==> src/rtl/mat_rd_pkg.sv <==
// Shared encodings and width helpers for the banked matrix read sequencer.
package mat_rd_pkg;

  typedef enum logic [1:0] {
    IDLE  = 2'd0,
    ISSUE = 2'd1,
    DRAIN = 2'd2,
    DONE  = 2'd3
  } state_t;

  localparam logic WALK_ROW = 1'b0;  // column index runs fastest
  localparam logic WALK_COL = 1'b1;  // row index runs fastest

  // Bits needed to count 0..x-1, never less than one bit.
  function automatic int cnt_w(input int x);
    return (x <= 2) ? 1 : $clog2(x);
  endfunction

  // Per-bank address width: each bank holds (M*M)/N words.
  function automatic int addr_w(input int n, input int m);
    return cnt_w((m * m) / n);
  endfunction

endpackage

==> src/rtl/mem_read_mat_seq_if.sv <==
// Control handshake and banked read bus of the matrix read sequencer.
interface mem_read_mat_seq_if
  import mat_rd_pkg::*;
#(
  parameter int N   = 3,
  parameter int M   = 6,
  parameter int P_W = 4
) ();

  localparam int AW = addr_w(N, M);

  logic            start;
  logic            mode;
  logic [P_W-1:0]  passes;
  logic            stall;
  logic            busy;
  logic            done;
  logic [N*AW-1:0] rd_addr_bram;
  logic [N-1:0]    rd_en_bram;

  // Controller side: requests walks and observes the read bus.
  modport master (
    output start, mode, passes, stall,
    input  busy, done, rd_addr_bram, rd_en_bram
  );

  // Sequencer side.
  modport slave (
    input  start, mode, passes, stall,
    output busy, done, rd_addr_bram, rd_en_bram
  );

endinterface

==> src/rtl/bank_skew_delay.sv <==
// N-stage {en, addr} delay line; tap b feeds bank b, giving one cycle of
// skew per bank. hold freezes every stage so alignment survives a stall.
module bank_skew_delay #(
  parameter int N  = 3,
  parameter int AW = 4
) (
  input  logic            clk,
  input  logic            rst,
  input  logic            hold,
  input  logic            in_en,
  input  logic [AW-1:0]   in_addr,
  output logic [N-1:0]    tap_en,
  output logic [N*AW-1:0] tap_addr
);

  logic [N-1:0]    en_q, en_d;
  logic [N*AW-1:0] addr_q, addr_d;

  // Shift the issued slot one stage per non-held cycle.
  always_comb begin
    en_d   = en_q;
    addr_d = addr_q;
    if (!hold) begin
      en_d[0]          = in_en;
      addr_d[AW-1:0]   = in_addr;
      for (int b = 1; b < N; b++) begin
        en_d[b]               = en_q[b-1];
        addr_d[b*AW +: AW]    = addr_q[(b-1)*AW +: AW];
      end
    end
  end

  // Stage registers; also serve as the bank output registers.
  always_ff @(posedge clk) begin
    if (rst) begin
      en_q   <= '0;
      addr_q <= '0;
    end else begin
      en_q   <= en_d;
      addr_q <= addr_d;
    end
  end

  assign tap_en   = en_q;
  assign tap_addr = addr_q;

endmodule

==> src/rtl/mem_read_mat_seq.sv <==
// Self-sequencing read-address generator for one row-banked M x M operand
// matrix. Walks row- or column-major for a run-time number of passes and
// presents each address to bank b with b cycles of skew.
module mem_read_mat_seq
  import mat_rd_pkg::*;
#(
  parameter int N   = 3,
  parameter int M   = 6,
  parameter int P_W = 4
) (
  input  logic               clk,
  input  logic               rst,
  mem_read_mat_seq_if.slave  bus
);

  localparam int AW = addr_w(N, M);
  localparam int R  = M / N;        // local rows per bank
  localparam int RW = cnt_w(R);
  localparam int CW = cnt_w(M);
  localparam int DW = cnt_w(N + 1);

  generate
    if (N < 1 || (M % N) != 0) begin : g_bad_cfg
      $error("mem_read_mat_seq: M must be a positive multiple of N");
    end
  endgenerate

  state_t         state_q, state_d;
  logic           mode_q, mode_d;
  logic [P_W-1:0] passes_q, passes_d;
  logic [P_W-1:0] pass_q, pass_d;
  logic [RW-1:0]  row_q, row_d;
  logic [CW-1:0]  col_q, col_d;
  logic [DW-1:0]  drain_q, drain_d;
  logic           vld_p0_q, vld_p0_d;
  logic [AW-1:0]  addr_p0_q, addr_p0_d;

  logic           last_row, last_col;
  logic [AW-1:0]  issue_addr;

  assign last_row = (row_q == RW'(R - 1));
  assign last_col = (col_q == CW'(M - 1));
  // Max value is M*M/N-1, so the AW-bit result is exact.
  assign issue_addr = AW'(int'(row_q) * M + int'(col_q));

  // Next-state, counter and issue-slot logic; a stall holds everything.
  always_comb begin
    state_d   = state_q;
    mode_d    = mode_q;
    passes_d  = passes_q;
    pass_d    = pass_q;
    row_d     = row_q;
    col_d     = col_q;
    drain_d   = drain_q;
    vld_p0_d  = vld_p0_q;
    addr_p0_d = addr_p0_q;
    if (!bus.stall) begin
      vld_p0_d  = 1'b0;
      addr_p0_d = '0;
      case (state_q)
        IDLE: begin
          if (bus.start) begin
            state_d  = ISSUE;
            mode_d   = bus.mode;
            passes_d = (bus.passes == '0) ? P_W'(1) : bus.passes;
            pass_d   = '0;
            row_d    = '0;
            col_d    = '0;
          end
        end
        ISSUE: begin
          vld_p0_d  = 1'b1;
          addr_p0_d = issue_addr;
          if (mode_q == WALK_ROW) begin
            if (last_col) begin
              col_d = '0;
              row_d = last_row ? '0 : row_q + RW'(1);
            end else begin
              col_d = col_q + CW'(1);
            end
          end else begin
            if (last_row) begin
              row_d = '0;
              col_d = last_col ? '0 : col_q + CW'(1);
            end else begin
              row_d = row_q + RW'(1);
            end
          end
          if (last_row && last_col) begin
            pass_d = pass_q + P_W'(1);
            if (pass_q == passes_q - P_W'(1)) begin
              state_d = DRAIN;
              drain_d = '0;
            end
          end
        end
        DRAIN: begin
          // Let the final slot ripple through every bank stage.
          if (drain_q == DW'(N)) begin
            state_d = DONE;
          end else begin
            drain_d = drain_q + DW'(1);
          end
        end
        DONE: begin
          state_d = IDLE;
        end
        default: begin
          state_d = IDLE;
        end
      endcase
    end
  end

  // Control state and the issue register (pipeline stage p0).
  always_ff @(posedge clk) begin
    if (rst) begin
      state_q   <= IDLE;
      mode_q    <= WALK_ROW;
      passes_q  <= '0;
      pass_q    <= '0;
      row_q     <= '0;
      col_q     <= '0;
      drain_q   <= '0;
      vld_p0_q  <= 1'b0;
      addr_p0_q <= '0;
    end else begin
      state_q   <= state_d;
      mode_q    <= mode_d;
      passes_q  <= passes_d;
      pass_q    <= pass_d;
      row_q     <= row_d;
      col_q     <= col_d;
      drain_q   <= drain_d;
      vld_p0_q  <= vld_p0_d;
      addr_p0_q <= addr_p0_d;
    end
  end

  assign bus.busy = (state_q != IDLE);
  assign bus.done = (state_q == DONE);

  // Stage p0 -> per-bank skew stages; tap b is bank b's output register.
  bank_skew_delay #(
    .N  (N),
    .AW (AW)
  ) u_skew (
    .clk      (clk),
    .rst      (rst),
    .hold     (bus.stall),
    .in_en    (vld_p0_q),
    .in_addr  (addr_p0_q),
    .tap_en   (bus.rd_en_bram),
    .tap_addr (bus.rd_addr_bram)
  );

endmodule

==> src/flat_wrapper.sv <==
// flat-port wrapper written by rule: the top's interface ports become plain ports
module mem_read_mat_seq_flat import mat_rd_pkg::*;
#(
  parameter int N   = 3,
  parameter int M   = 6,
  parameter int P_W = 4
)
  (clk, rst, bus_start, bus_mode, bus_passes, bus_stall, bus_busy, bus_done, bus_rd_addr_bram, bus_rd_en_bram);
  mem_read_mat_seq_if #(.N(N), .M(M), .P_W(P_W)) bus_i ();
  input  logic clk;
  input  logic rst;
  input wire logic [$bits(bus_i.start)-1:0] bus_start;
  input wire logic [$bits(bus_i.mode)-1:0] bus_mode;
  input wire logic [$bits(bus_i.passes)-1:0] bus_passes;
  input wire logic [$bits(bus_i.stall)-1:0] bus_stall;
  output wire logic [$bits(bus_i.busy)-1:0] bus_busy;
  output wire logic [$bits(bus_i.done)-1:0] bus_done;
  output wire logic [$bits(bus_i.rd_addr_bram)-1:0] bus_rd_addr_bram;
  output wire logic [$bits(bus_i.rd_en_bram)-1:0] bus_rd_en_bram;
  assign bus_i.start = bus_start;
  assign bus_i.mode = bus_mode;
  assign bus_i.passes = bus_passes;
  assign bus_i.stall = bus_stall;
  assign bus_busy = bus_i.busy;
  assign bus_done = bus_i.done;
  assign bus_rd_addr_bram = bus_i.rd_addr_bram;
  assign bus_rd_en_bram = bus_i.rd_en_bram;
  mem_read_mat_seq #(.N(N), .M(M), .P_W(P_W)) u_core (.clk(clk), .rst(rst), .bus(bus_i));
endmodule
==> config.mk <==
export PLATFORM = asap7
export DESIGN_NAME = mem_read_mat_seq_flat
export DESIGN_NICKNAME = d
export VERILOG_FILES = /design/src/rtl/mat_rd_pkg.sv /design/src/rtl/mem_read_mat_seq_if.sv /design/src/rtl/bank_skew_delay.sv /design/src/rtl/mem_read_mat_seq.sv /design/src/flat_wrapper.sv
export SDC_FILE = /design/constraint.sdc
export NUM_CORES = 1
export LEC_CHECK = 0
export BUFFER_PORTS_ARGS = -buffer_cell BUFx3_ASAP7_75t_R
export CAP_MARGIN = 15
export CORE_MARGIN = 1
export CORE_UTILIZATION = 49
export CORNER = BC
export CTS_CLUSTER_DIAMETER = 40
export DETAILED_ROUTE_END_ITERATION = 6
export PLACE_DENSITY = 0.71
export SLEW_MARGIN = 5
export SYNTH_ARGS = -nofsm -noshare
export SYNTH_HDL_FRONTEND = slang
export SYNTH_SLANG_ARGS = --single-unit
==> constraint.sdc <==
# times in ps, capacitances in fF
create_clock -name clk -period 275 [get_ports clk]
set_input_delay 41.25 -clock clk [delete_from_list [all_inputs] [get_ports clk]]
set_output_delay 41.25 -clock clk [all_outputs]
set_load 1 [all_outputs]
==> results of run 1 <==
## final timing paths
check             cells past startpoint                  to  slack (ps)
setup / recovery                      6    u_core.pass_q[3]          70
hold / removal                        2     u_core.col_q[2]          12
setup reg to reg                      6    u_core.pass_q[3]          70
hold reg to reg                       1  u_core.passes_q[0]          48
## routing by layer
metal,up-vias,track usage (%)
M7,-,0
M4,23,2.39
M2,934,13.6
M1,724,-
M5,0,2.59
M3,72,11.7
M6,0,0
## cell type report
type	count	area (um2)
clock buffer	8	0.904
fill	297	21.0
inverter	30	1.41
multi-input combinational	126	13.2
sequential	37	10.8
tap	52	1.52
timing repair buffer	27	2.36
## synthesized netlist by cell type
library cell / instances
INVx2: 1
OR3x4: 1
INVx1: 27
INVx5: 1
AND4x1: 2
AND5x1: 1
AO21x2: 1
NAND3x1: 1
OA21x2: 6
OR4x1: 5
OR3x1: 11
DFFHQNx1: 37
AND2x4: 1
OA211x2: 21
AND3x1: 7
AO32x1: 1
XNOR2x1: 2
OR5x1: 1
BUFx6f: 4
AOI211x1: 1
OR3x2: 1
XNOR2x2: 3
NAND2x1: 27
BUFx2: 6
AOI21x1: 4
AND2x2: 9
OAI21x1: 2
AO21x1: 6
NOR2x1: 6
INVx3: 1
OAI22x1: 2
XOR2x2: 3
NAND2x2: 1
## sequential cells by signal (all words and copies together), names as in the netlist
register,count
u_core.passes_q,4
u_core.pass_q,4
u_core.mode_q,1
u_core.last_row,1
u_core.state_q,2
u_core.vld_p0_q,1
u_core.u_skew.tap_en,3
u_core.u_skew.tap_addr,12
u_core.col_q,3
u_core.drain_q,2
u_core.addr_p0_q,4
## kinds of logic (layout without fill, tap and decap cells)
logic type	count (synthesis)	count (layout)	synth area share [%]
and+or+nand+nor	74	74	26.1
AOI/OAI and AO/OA	44	44	18.8
buffers and inverters	40	65	9.23
DFF	37	37	40.9
xor gates and xnor gates	8	8	4.97
## stage by stage
step                      power, mW  instance area (um2)  worst slack, ps  hold slack [ps]  utilization [%]
after global placement        0.303                 29.2             63.8             46.7             57.2
final                         0.442                 30.2             70.5             12.2             58.9
after floorplan               0.288                 26.4             81.1             44.2                -
after global routing          0.455                 30.2             66.0             10.9             58.9
after CTS                     0.444                 30.2             71.8             12.1             58.9
after detailed placement      0.304                 29.2             61.9             46.9             57.2
## power by group through the flow
stage	clock, mW	sequential, mW	combinational [mW]
6_report	0.147	0.222	0.0739
5_1_grt	0.155	0.223	0.0773
4_1_cts	0.148	0.222	0.0741
3_5_place_dp	0	0.230	0.0739
3_3_place_gp	0	0.230	0.0737
2_1_floorplan	0	0.229	0.0596
==> flow_summary.yaml, run 1 <==
status:
  status: "finished clean"
place:
  dp_cells: 272
  hpwl_um: 304
  io_buffers: 25
  place.gp.congestion: 0.507
power:
  p_sw_share_pct: 25.5
  leakage_nw: 19.1
  power_density_nw_per_um2: 14700
  p_clk_share_pct: 33.2
  ir_worst_vdd_mv: 2.19
  p_int_mw: 0.329
  p_seq_share_pct: 50.1
  pwr-share-comb_pct: 16.7
  p_sw_mw: 0.113
critical_path:
  slowest_stage: "DFFHQNx1"
  path_class: "register to register"
  r2r_start: "u_core.col_q[1]"
  start_kind: "register"
  crit_family: "simple AND/OR/NAND/NOR gates"
  critical_path_required_ps: 306
  worst_setup_path_end_kind: "register"
  cpPeakStageDelay_ps: 56
  cp_cell_sequence: "INVx1, OR4x1, AND2x2, OR5x1, XOR2x2, AND2x4"
  crit_buf_inv: 1
  critPathArrivalTime_ps: 236
  crit_start: "u_core.col_q[1]"
  critical_path_peak_fanout: 7
floorplanning:
  die_h_um: 9.34
  rows: 26
  start_util_pct: 51.6
  fp.coreArea_um2: 51.2
  die_area_um2: 87.2
  die_w_um: 9.34
  io_pins: 26
global_routing:
  track_usage_pct: 6.19
  grt_pass1_wl_um: 678
  grt_pass1_vias: 1558
  grt-ovfl-total: 0
  grt_max_degree: 29
cts:
  cts.sinks: 37
  path_clk_slew_ps: 26
  clockBufferDepth: 2
  cts_buffers: 5
  cts_tree: "done"
  ctsHoldBuffers: 0
  clock_latency_ps: 39
  cts_root_buf: "BUFx2"
  cts.repair.resized: 0
  cts_setup_buffers: 0
  htreeDepth: 2
sta:
  drv_slew: 0
  min_period_ps: 205
  worst_pin_slew_ps: 122
  timing.final.crit_share_pct: 74.4
  rsz0062_at_grt: "no"
  finalSetupViolCount: 0
  relSlewSlack_pct: 62.0
  tns_ps: 0
  hold_viol: 0
  fmax_mhz: 4890
  clock_skew_ps: 3.77
detailed_routing:
  drcViolationCount: 0
  route.m4.wl_um: 26
  dr.max_layer_used: "M5"
  ant_nets: 0
  drtIter0Drc: 28
  dr_wl_m3_um: 201
  dr_total_vias: 1753
  wl_m2_um: 174
  wl_per_cell_um: 1.49
  firstDrtPassIters: 3
  wirelength_um: 418
  viasPerCell: 6.26
logic_synthesis:
  synth_area_leaders: "DFFHQNx1 (41%), OA211x2 (9.3%), NAND2x1 (9.0%), INVx1 (4.5%), OR3x1 (3.6%)"
  yosysWarnings: 1
  synth_top_cell_by_area: "DFFHQNx1"
  avgSynthCellArea_um2: 0.130
  syn_inst: 203
  synth_seq_cells: 37
  seq_area_frac_synth_pct: 40.9
  ys_types: 33
  synth_top_area_share_pct: 40.9
  synth_area_um2: 26.4
  syn_nets: 212
hold_path:
  hold_class: "primary input to register"
  hp-start: "rst"
cells_and_area:
  layout.cells.non_filler: 280
  diodes: 0
  final_cell_mix: "DFFHQNx1 (37), INVx1 (27), NAND2x1 (27), BUFx3 (27), OA211x2 (21)"
  final_common_cell: "DFFHQNx1"
  synthToLayoutAreaGrowth_pct: 14.3
  drive_above_1_share_pct: 37.3
  final_nets: 236
job:
  cap_violations: 0
Note: power is estimated with default switching activity, not from simulation.
==> run 2, diff against run 1 <==
- PLACE_DENSITY: 0.71 -> 0.73
- clock period: 275 -> 169 ps (I/O delays scaled with it)
==> run 2 against run 1 <==
Cell count is 16% higher. Sequential power increased by 61%. Hold slack worse by 9.6 ps. Clock skew shrank 0.41 ps. Largest power group unchanged. Total power grew 76%. Highest routed layer unchanged. The flow now finishes with violations (negative setup slack). Critical path type unchanged. Maximum frequency up 14%. Clock-buffer cell count down 2.
==> flow_summary.yaml, run 2 (synthesis results as in run 1) <==
status:
  status: "finished, violations left"
  violations: "negative setup slack"
sta:
  clock_skew_ps: 3.36
  fmax_mhz: 5580
  setup_slack_ps: -10.4
  min_period_ps: 179
  hold_viol: 0
  relSlewSlack_pct: 89.2
  timing.final.crit_share_pct: 106
  worst_pin_slew_ps: 34.5
  rsz0062_at_grt: "yes"
  finalSetupViolCount: 13
  drv_slew: 0
detailed_routing:
  firstDrtPassIters: 2
  drcViolationCount: 0
  wirelength_um: 456
  ant_nets: 0
  drtIter0Drc: 22
  viasPerCell: 5.85
  dr_total_vias: 1900
  wl_per_cell_um: 1.40
power:
  p_sw_share_pct: 26.8
  leakage_nw: 25.2
  pwr-share-comb_pct: 21.3
  power_density_nw_per_um2: 22300
  ir_worst_vdd_mv: 4.95
  p_clk_share_pct: 32.7
  p_int_mw: 0.570
  p_seq_share_pct: 46.0
  p_sw_mw: 0.209
job:
  cap_violations: 0
place:
  dp_cells: 305
  place.gp.congestion: 0.501
  hpwl_um: 351
  io_buffers: 25
  placed_area_um2: 32.6
critical_path:
  critical_path_required_ps: 200
  path_class: "register to register"
  critPathArrivalTime_ps: 210
  start_kind: "register"
  worst_setup_path_end_kind: "register"
  critical_path_peak_fanout: 4
cells_and_area:
  final_common_cell: "BUFx3"
  postLayoutCellArea_um2: 34.9
  largest_reg_flops: 12
  layout.cells.non_filler: 325
  synthToLayoutAreaGrowth_pct: 32.4
  drive_above_1_share_pct: 49.5
  final_nets: 281
  final_cell_mix: "BUFx3 (59), DFFHQNx1 (36), NAND2x1 (26)"
  diodes: 0
floorplanning:
  fp.coreArea_um2: 51.2
  die_area_um2: 87.2
  io_pins: 26
  die_w_um: 9.34
  start_util_pct: 51.6
  die_h_um: 9.34
  rows: 26
cts:
  cts_root_buf: "BUFx2"
  cts.sinks: 37
  clockBufferDepth: 2
  cts_buffers: 5
  path_clk_slew_ps: 29
  cts_tree: "done"
  htreeDepth: 2
  clock_latency_ps: 40
global_routing:
  grt_pass1_wl_um: 758
  grt_pass1_vias: 1809
  track_usage_pct: 6.78
  grt-ovfl-total: 0
  grt_max_degree: 29
hold_path:
  hold_class: "primary input to register"
## run 2: cell count changes in the layout (fill, tap and decap cells not counted), sizes merged
cell | previous run | this run
INV | 30 | 32
BUF | 35 | 78
## run 2: power by group through the flow
stage	Clock, mW	Sequential [mW]	Combinational (mW)
after CTS	0.256	0.359	0.162
after global routing	0.265	0.359	0.172
after detailed placement	0	0.371	0.154
after global placement	0	0.371	0.153
after floorplan	0	0.373	0.0991
final	0.255	0.358	0.166
## run 2: repair_timing
item                                    in CTS  in global routing
pin swaps                                    6                  8
hold endpoints to repair                     7                  1
hold buffers                                 3                  1
setup buffers                                6                  2
resized for setup                            6                  2
endpoints found under the setup margin      15                 18
## run 2: final cells by class
cell class                      instances  area, um2
Clock inverter                          2      0.175
Sequential cell                        37       10.8
Timing Repair Buffer                   72       6.77
Multi-Input combinational cell        126       13.4
Tap cell                               52       1.52
Inverter                               30       1.47
Fill cell                             272       16.2
Clock buffer                            6      0.802
## run 2: routing by layer
layer | up-vias | global-route usage [%] | routed length (um)
M1 | 814 | - | -
M2 | 1008 | 13.7 | 185
M3 | 59 | 14.4 | 233
M4 | 19 | 2.81 | 27
M5 | 0 | 1.96 | 9
M6 | 0 | 0 | 0
M7 | - | 0 | 0
## run 2: worst paths after layout
kind / start / end / slack [ps] / cells past startpoint
max: u_core.state_q[0] / u_core.state_q[1] / -10 / 7
max reg2reg: u_core.state_q[0] / u_core.state_q[1] / -10 / 7
min reg2reg: u_core.addr_p0_q[3] / u_core.addr_p0_q[3] / 48 / 2
min: bus_passes[3] / u_core.passes_q[3] / 3 / 2
## run 2: worst max-delay path: stages (launching register included)
cell,delay [ps]
DFFHQNx1,51
BUFx3,22
NAND2x2,9
NOR2x1,7
OR3x1,23
OR3x1,25
OR3x1,23
AOI21x1,9
## run 2: through the flow
step                setup TNS, ps  power (mW)  hold WS, ps  worst slack, ps  utilization [%]
floorplan                   -44.2       0.472         36.4            -20.9                -
global route                 -122       0.797        0.627            -15.1             68.3
CTS                         -55.7       0.777        0.947            -10.8             67.6
detailed placement          -81.0       0.526         40.1            -13.2             63.7
finish                      -57.5       0.779         2.63            -10.4             68.3
global placement            -63.4       0.524         40.0            -10.1             63.7
==> run 3, diff against run 2 <==
--- a/constraint.sdc
+++ b/constraint.sdc
@@ -4,2 +4,2 @@
 set_output_delay 25.35 -clock clk [all_outputs]
-set_load 1 [all_outputs]
+set_load 2 [all_outputs]
==> run 3 against run 2 <==
The run still ends with negative setup slack unresolved. Clock-buffer cell count stayed put. Sequential power barely moved. Via count decreased by 0.47%. Wire length is 0.22% higher. Cell count is the same. Clock power about the same. Cell area grew 1.2%. Largest power group unchanged. Sequential share of layout area shrank 0.36 points. Setup slack got worse by 1.1 ps. Hold slack lost 0.19 ps. Flip-flop and latch count unchanged. Combinational power increased by 4%. Critical path type unchanged.
==> flow_summary.yaml, run 3 (synthesis results as in run 1) <==
status:
  status: "finished, violations left"
  violations: "negative setup slack"
power:
  p_seq_share_pct: 45.7
  p_sw_mw: 0.213
  power_density_nw_per_um2: 22200
  total_power_mw: 0.785
  p_int_mw: 0.572
  ir_worst_vdd_mv: 5.03
  pwr-share-comb_pct: 21.9
  leakage_nw: 25.6
  p_clk_share_pct: 32.5
  p_sw_share_pct: 27.2
floorplanning:
  rows: 26
  start_util_pct: 51.6
  die_w_um: 9.34
  die_area_um2: 87.2
  fp.coreArea_um2: 51.2
  die_h_um: 9.34
  io_pins: 26
critical_path:
  start_kind: "register"
  slowest_stage: "DFFHQNx1"
  critPathArrivalTime_ps: 211
  crit_family: "simple AND/OR/NAND/NOR gates"
  path_class: "register to register"
  worst_setup_path_end_kind: "register"
  crit_buf_inv: 1
  path_common_cell: "OR3x1"
  cp_cell_sequence: "BUFx3, NAND2x2, NOR2x1, OR3x1, OR3x1, OR3x1, AOI21x1"
  critical_path_peak_fanout: 4
  r2r_slack_ps: -12
  critical_path_required_ps: 200
  cpPeakStageDelay_ps: 51
cells_and_area:
  postLayoutCellArea_um2: 35.4
  fill_cells: 264
  largest_reg_flops: 12
  final_common_cell: "BUFx3"
  final_util_pct: 69.1
  final_cell_mix: "BUFx3 (55), DFFHQNx1 (36), NAND2x1 (26)"
  diodes: 0
  drive_above_1_share_pct: 50.2
  seq_area_um2: 10.8
  multi_input_area_um2: 13.6
  final_nets: 281
  synthToLayoutAreaGrowth_pct: 34.0
cts:
  path_clk_slew_ps: 28
  clockBufferDepth: 2
  clock_latency_ps: 40
  htreeDepth: 2
  cts.sinks: 37
  cts_root_buf: "BUFx2"
  cts_buffers: 5
  cts_tree: "done"
sta:
  fmax_mhz: 5540
  worst_pin_slew_ps: 34.5
  min_period_ps: 181
  rsz0062_at_grt: "yes"
  relSlewSlack_pct: 89.2
  drv_slew: 0
  clock_skew_ps: 3.24
  timing.final.crit_share_pct: 107
  setup_slack_ps: -11.5
  hold_viol: 0
  finalSetupViolCount: 14
  hold_slack_ps: 2.44
global_routing:
  grt_pass1_vias: 1807
  track_usage_pct: 6.82
  grt_pass1_wl_um: 760
  grt-ovfl-total: 0
  grt_max_degree: 29
detailed_routing:
  drcViolationCount: 0
  drtIter0Drc: 34
  ant_nets: 0
  viasPerCell: 5.82
  dr_total_vias: 1891
  wirelength_um: 457
  firstDrtPassIters: 3
  wl_per_cell_um: 1.41
place:
  placed_area_um2: 32.6
  place.gp.congestion: 0.501
  hpwl_um: 351
  io_buffers: 25
  dp_worst_setup_slack_ps: -13.2
job:
  cap_violations: 0
hold_path:
  hold_class: "primary input to register"
## run 3: metal layers
metal	track usage, %	up-vias	routed length (um)
M7	0	-	0
M6	0	0	0
M5	1.96	0	9
M4	2.81	17	28
M3	14.4	65	231
M2	13.8	995	186
M1	-	814	-
## run 3: power by group through the flow
stage / Combinational (mW) / Clock (mW) / Sequential [mW]
floorplan: 0.102 / 0 / 0.373
global placement: 0.156 / 0 / 0.371
detailed placement: 0.158 / 0 / 0.371
CTS: 0.167 / 0.256 / 0.359
global route: 0.179 / 0.265 / 0.359
finish: 0.172 / 0.255 / 0.358
## run 3: path summary, 6_finish.rpt
kind | startpoint | to | cells after the start
worst max-delay path | u_core.state_q[0] | u_core.state_q[1] | 7
worst min-delay path | bus_passes[2] | u_core.passes_q[2] | 2
worst max register to register | u_core.state_q[0] | u_core.state_q[1] | 7
worst min register to register | u_core.addr_p0_q[3] | u_core.addr_p0_q[3] | 2
## run 3: final cells by class
type,instances,share of cell area [%]
Tap cell,52,4.29
Sequential cell,37,30.6
Inverter,30,4.16
Clock buffer,6,2.27
Multi-Input combinational cell,126,38.6
Timing Repair Buffer,72,19.6
Clock inverter,2,0.495
## run 3: worst reg2reg max path, stage delays in order (launching register included)
cell and delay, ps:
DFFHQNx1 51, BUFx3 22, NAND2x2 10, NOR2x1 7, OR3x1 23, OR3x1 25, OR3x1 23, AOI21x1 9
## run 3: what timing repair did
item / in CTS / in global routing
hold endpoints to repair: 7 / 1
setup endpoints to repair: 15 / 18
resized for setup: 9 / 6
pin swaps: 6 / 9
setup buffers: 6 / 2
hold buffers: 3 / 1
## run 3: through the flow
| step | cells | TNS (ps) |
|---|---|---|
| floorplan | 203 | -44.2 |
| CTS | 322 | -56.9 |
| finish | 325 | -58.2 |
| global placement | 305 | -63.4 |
| detailed placement | 305 | -81.0 |
| global route | 325 | -121 |
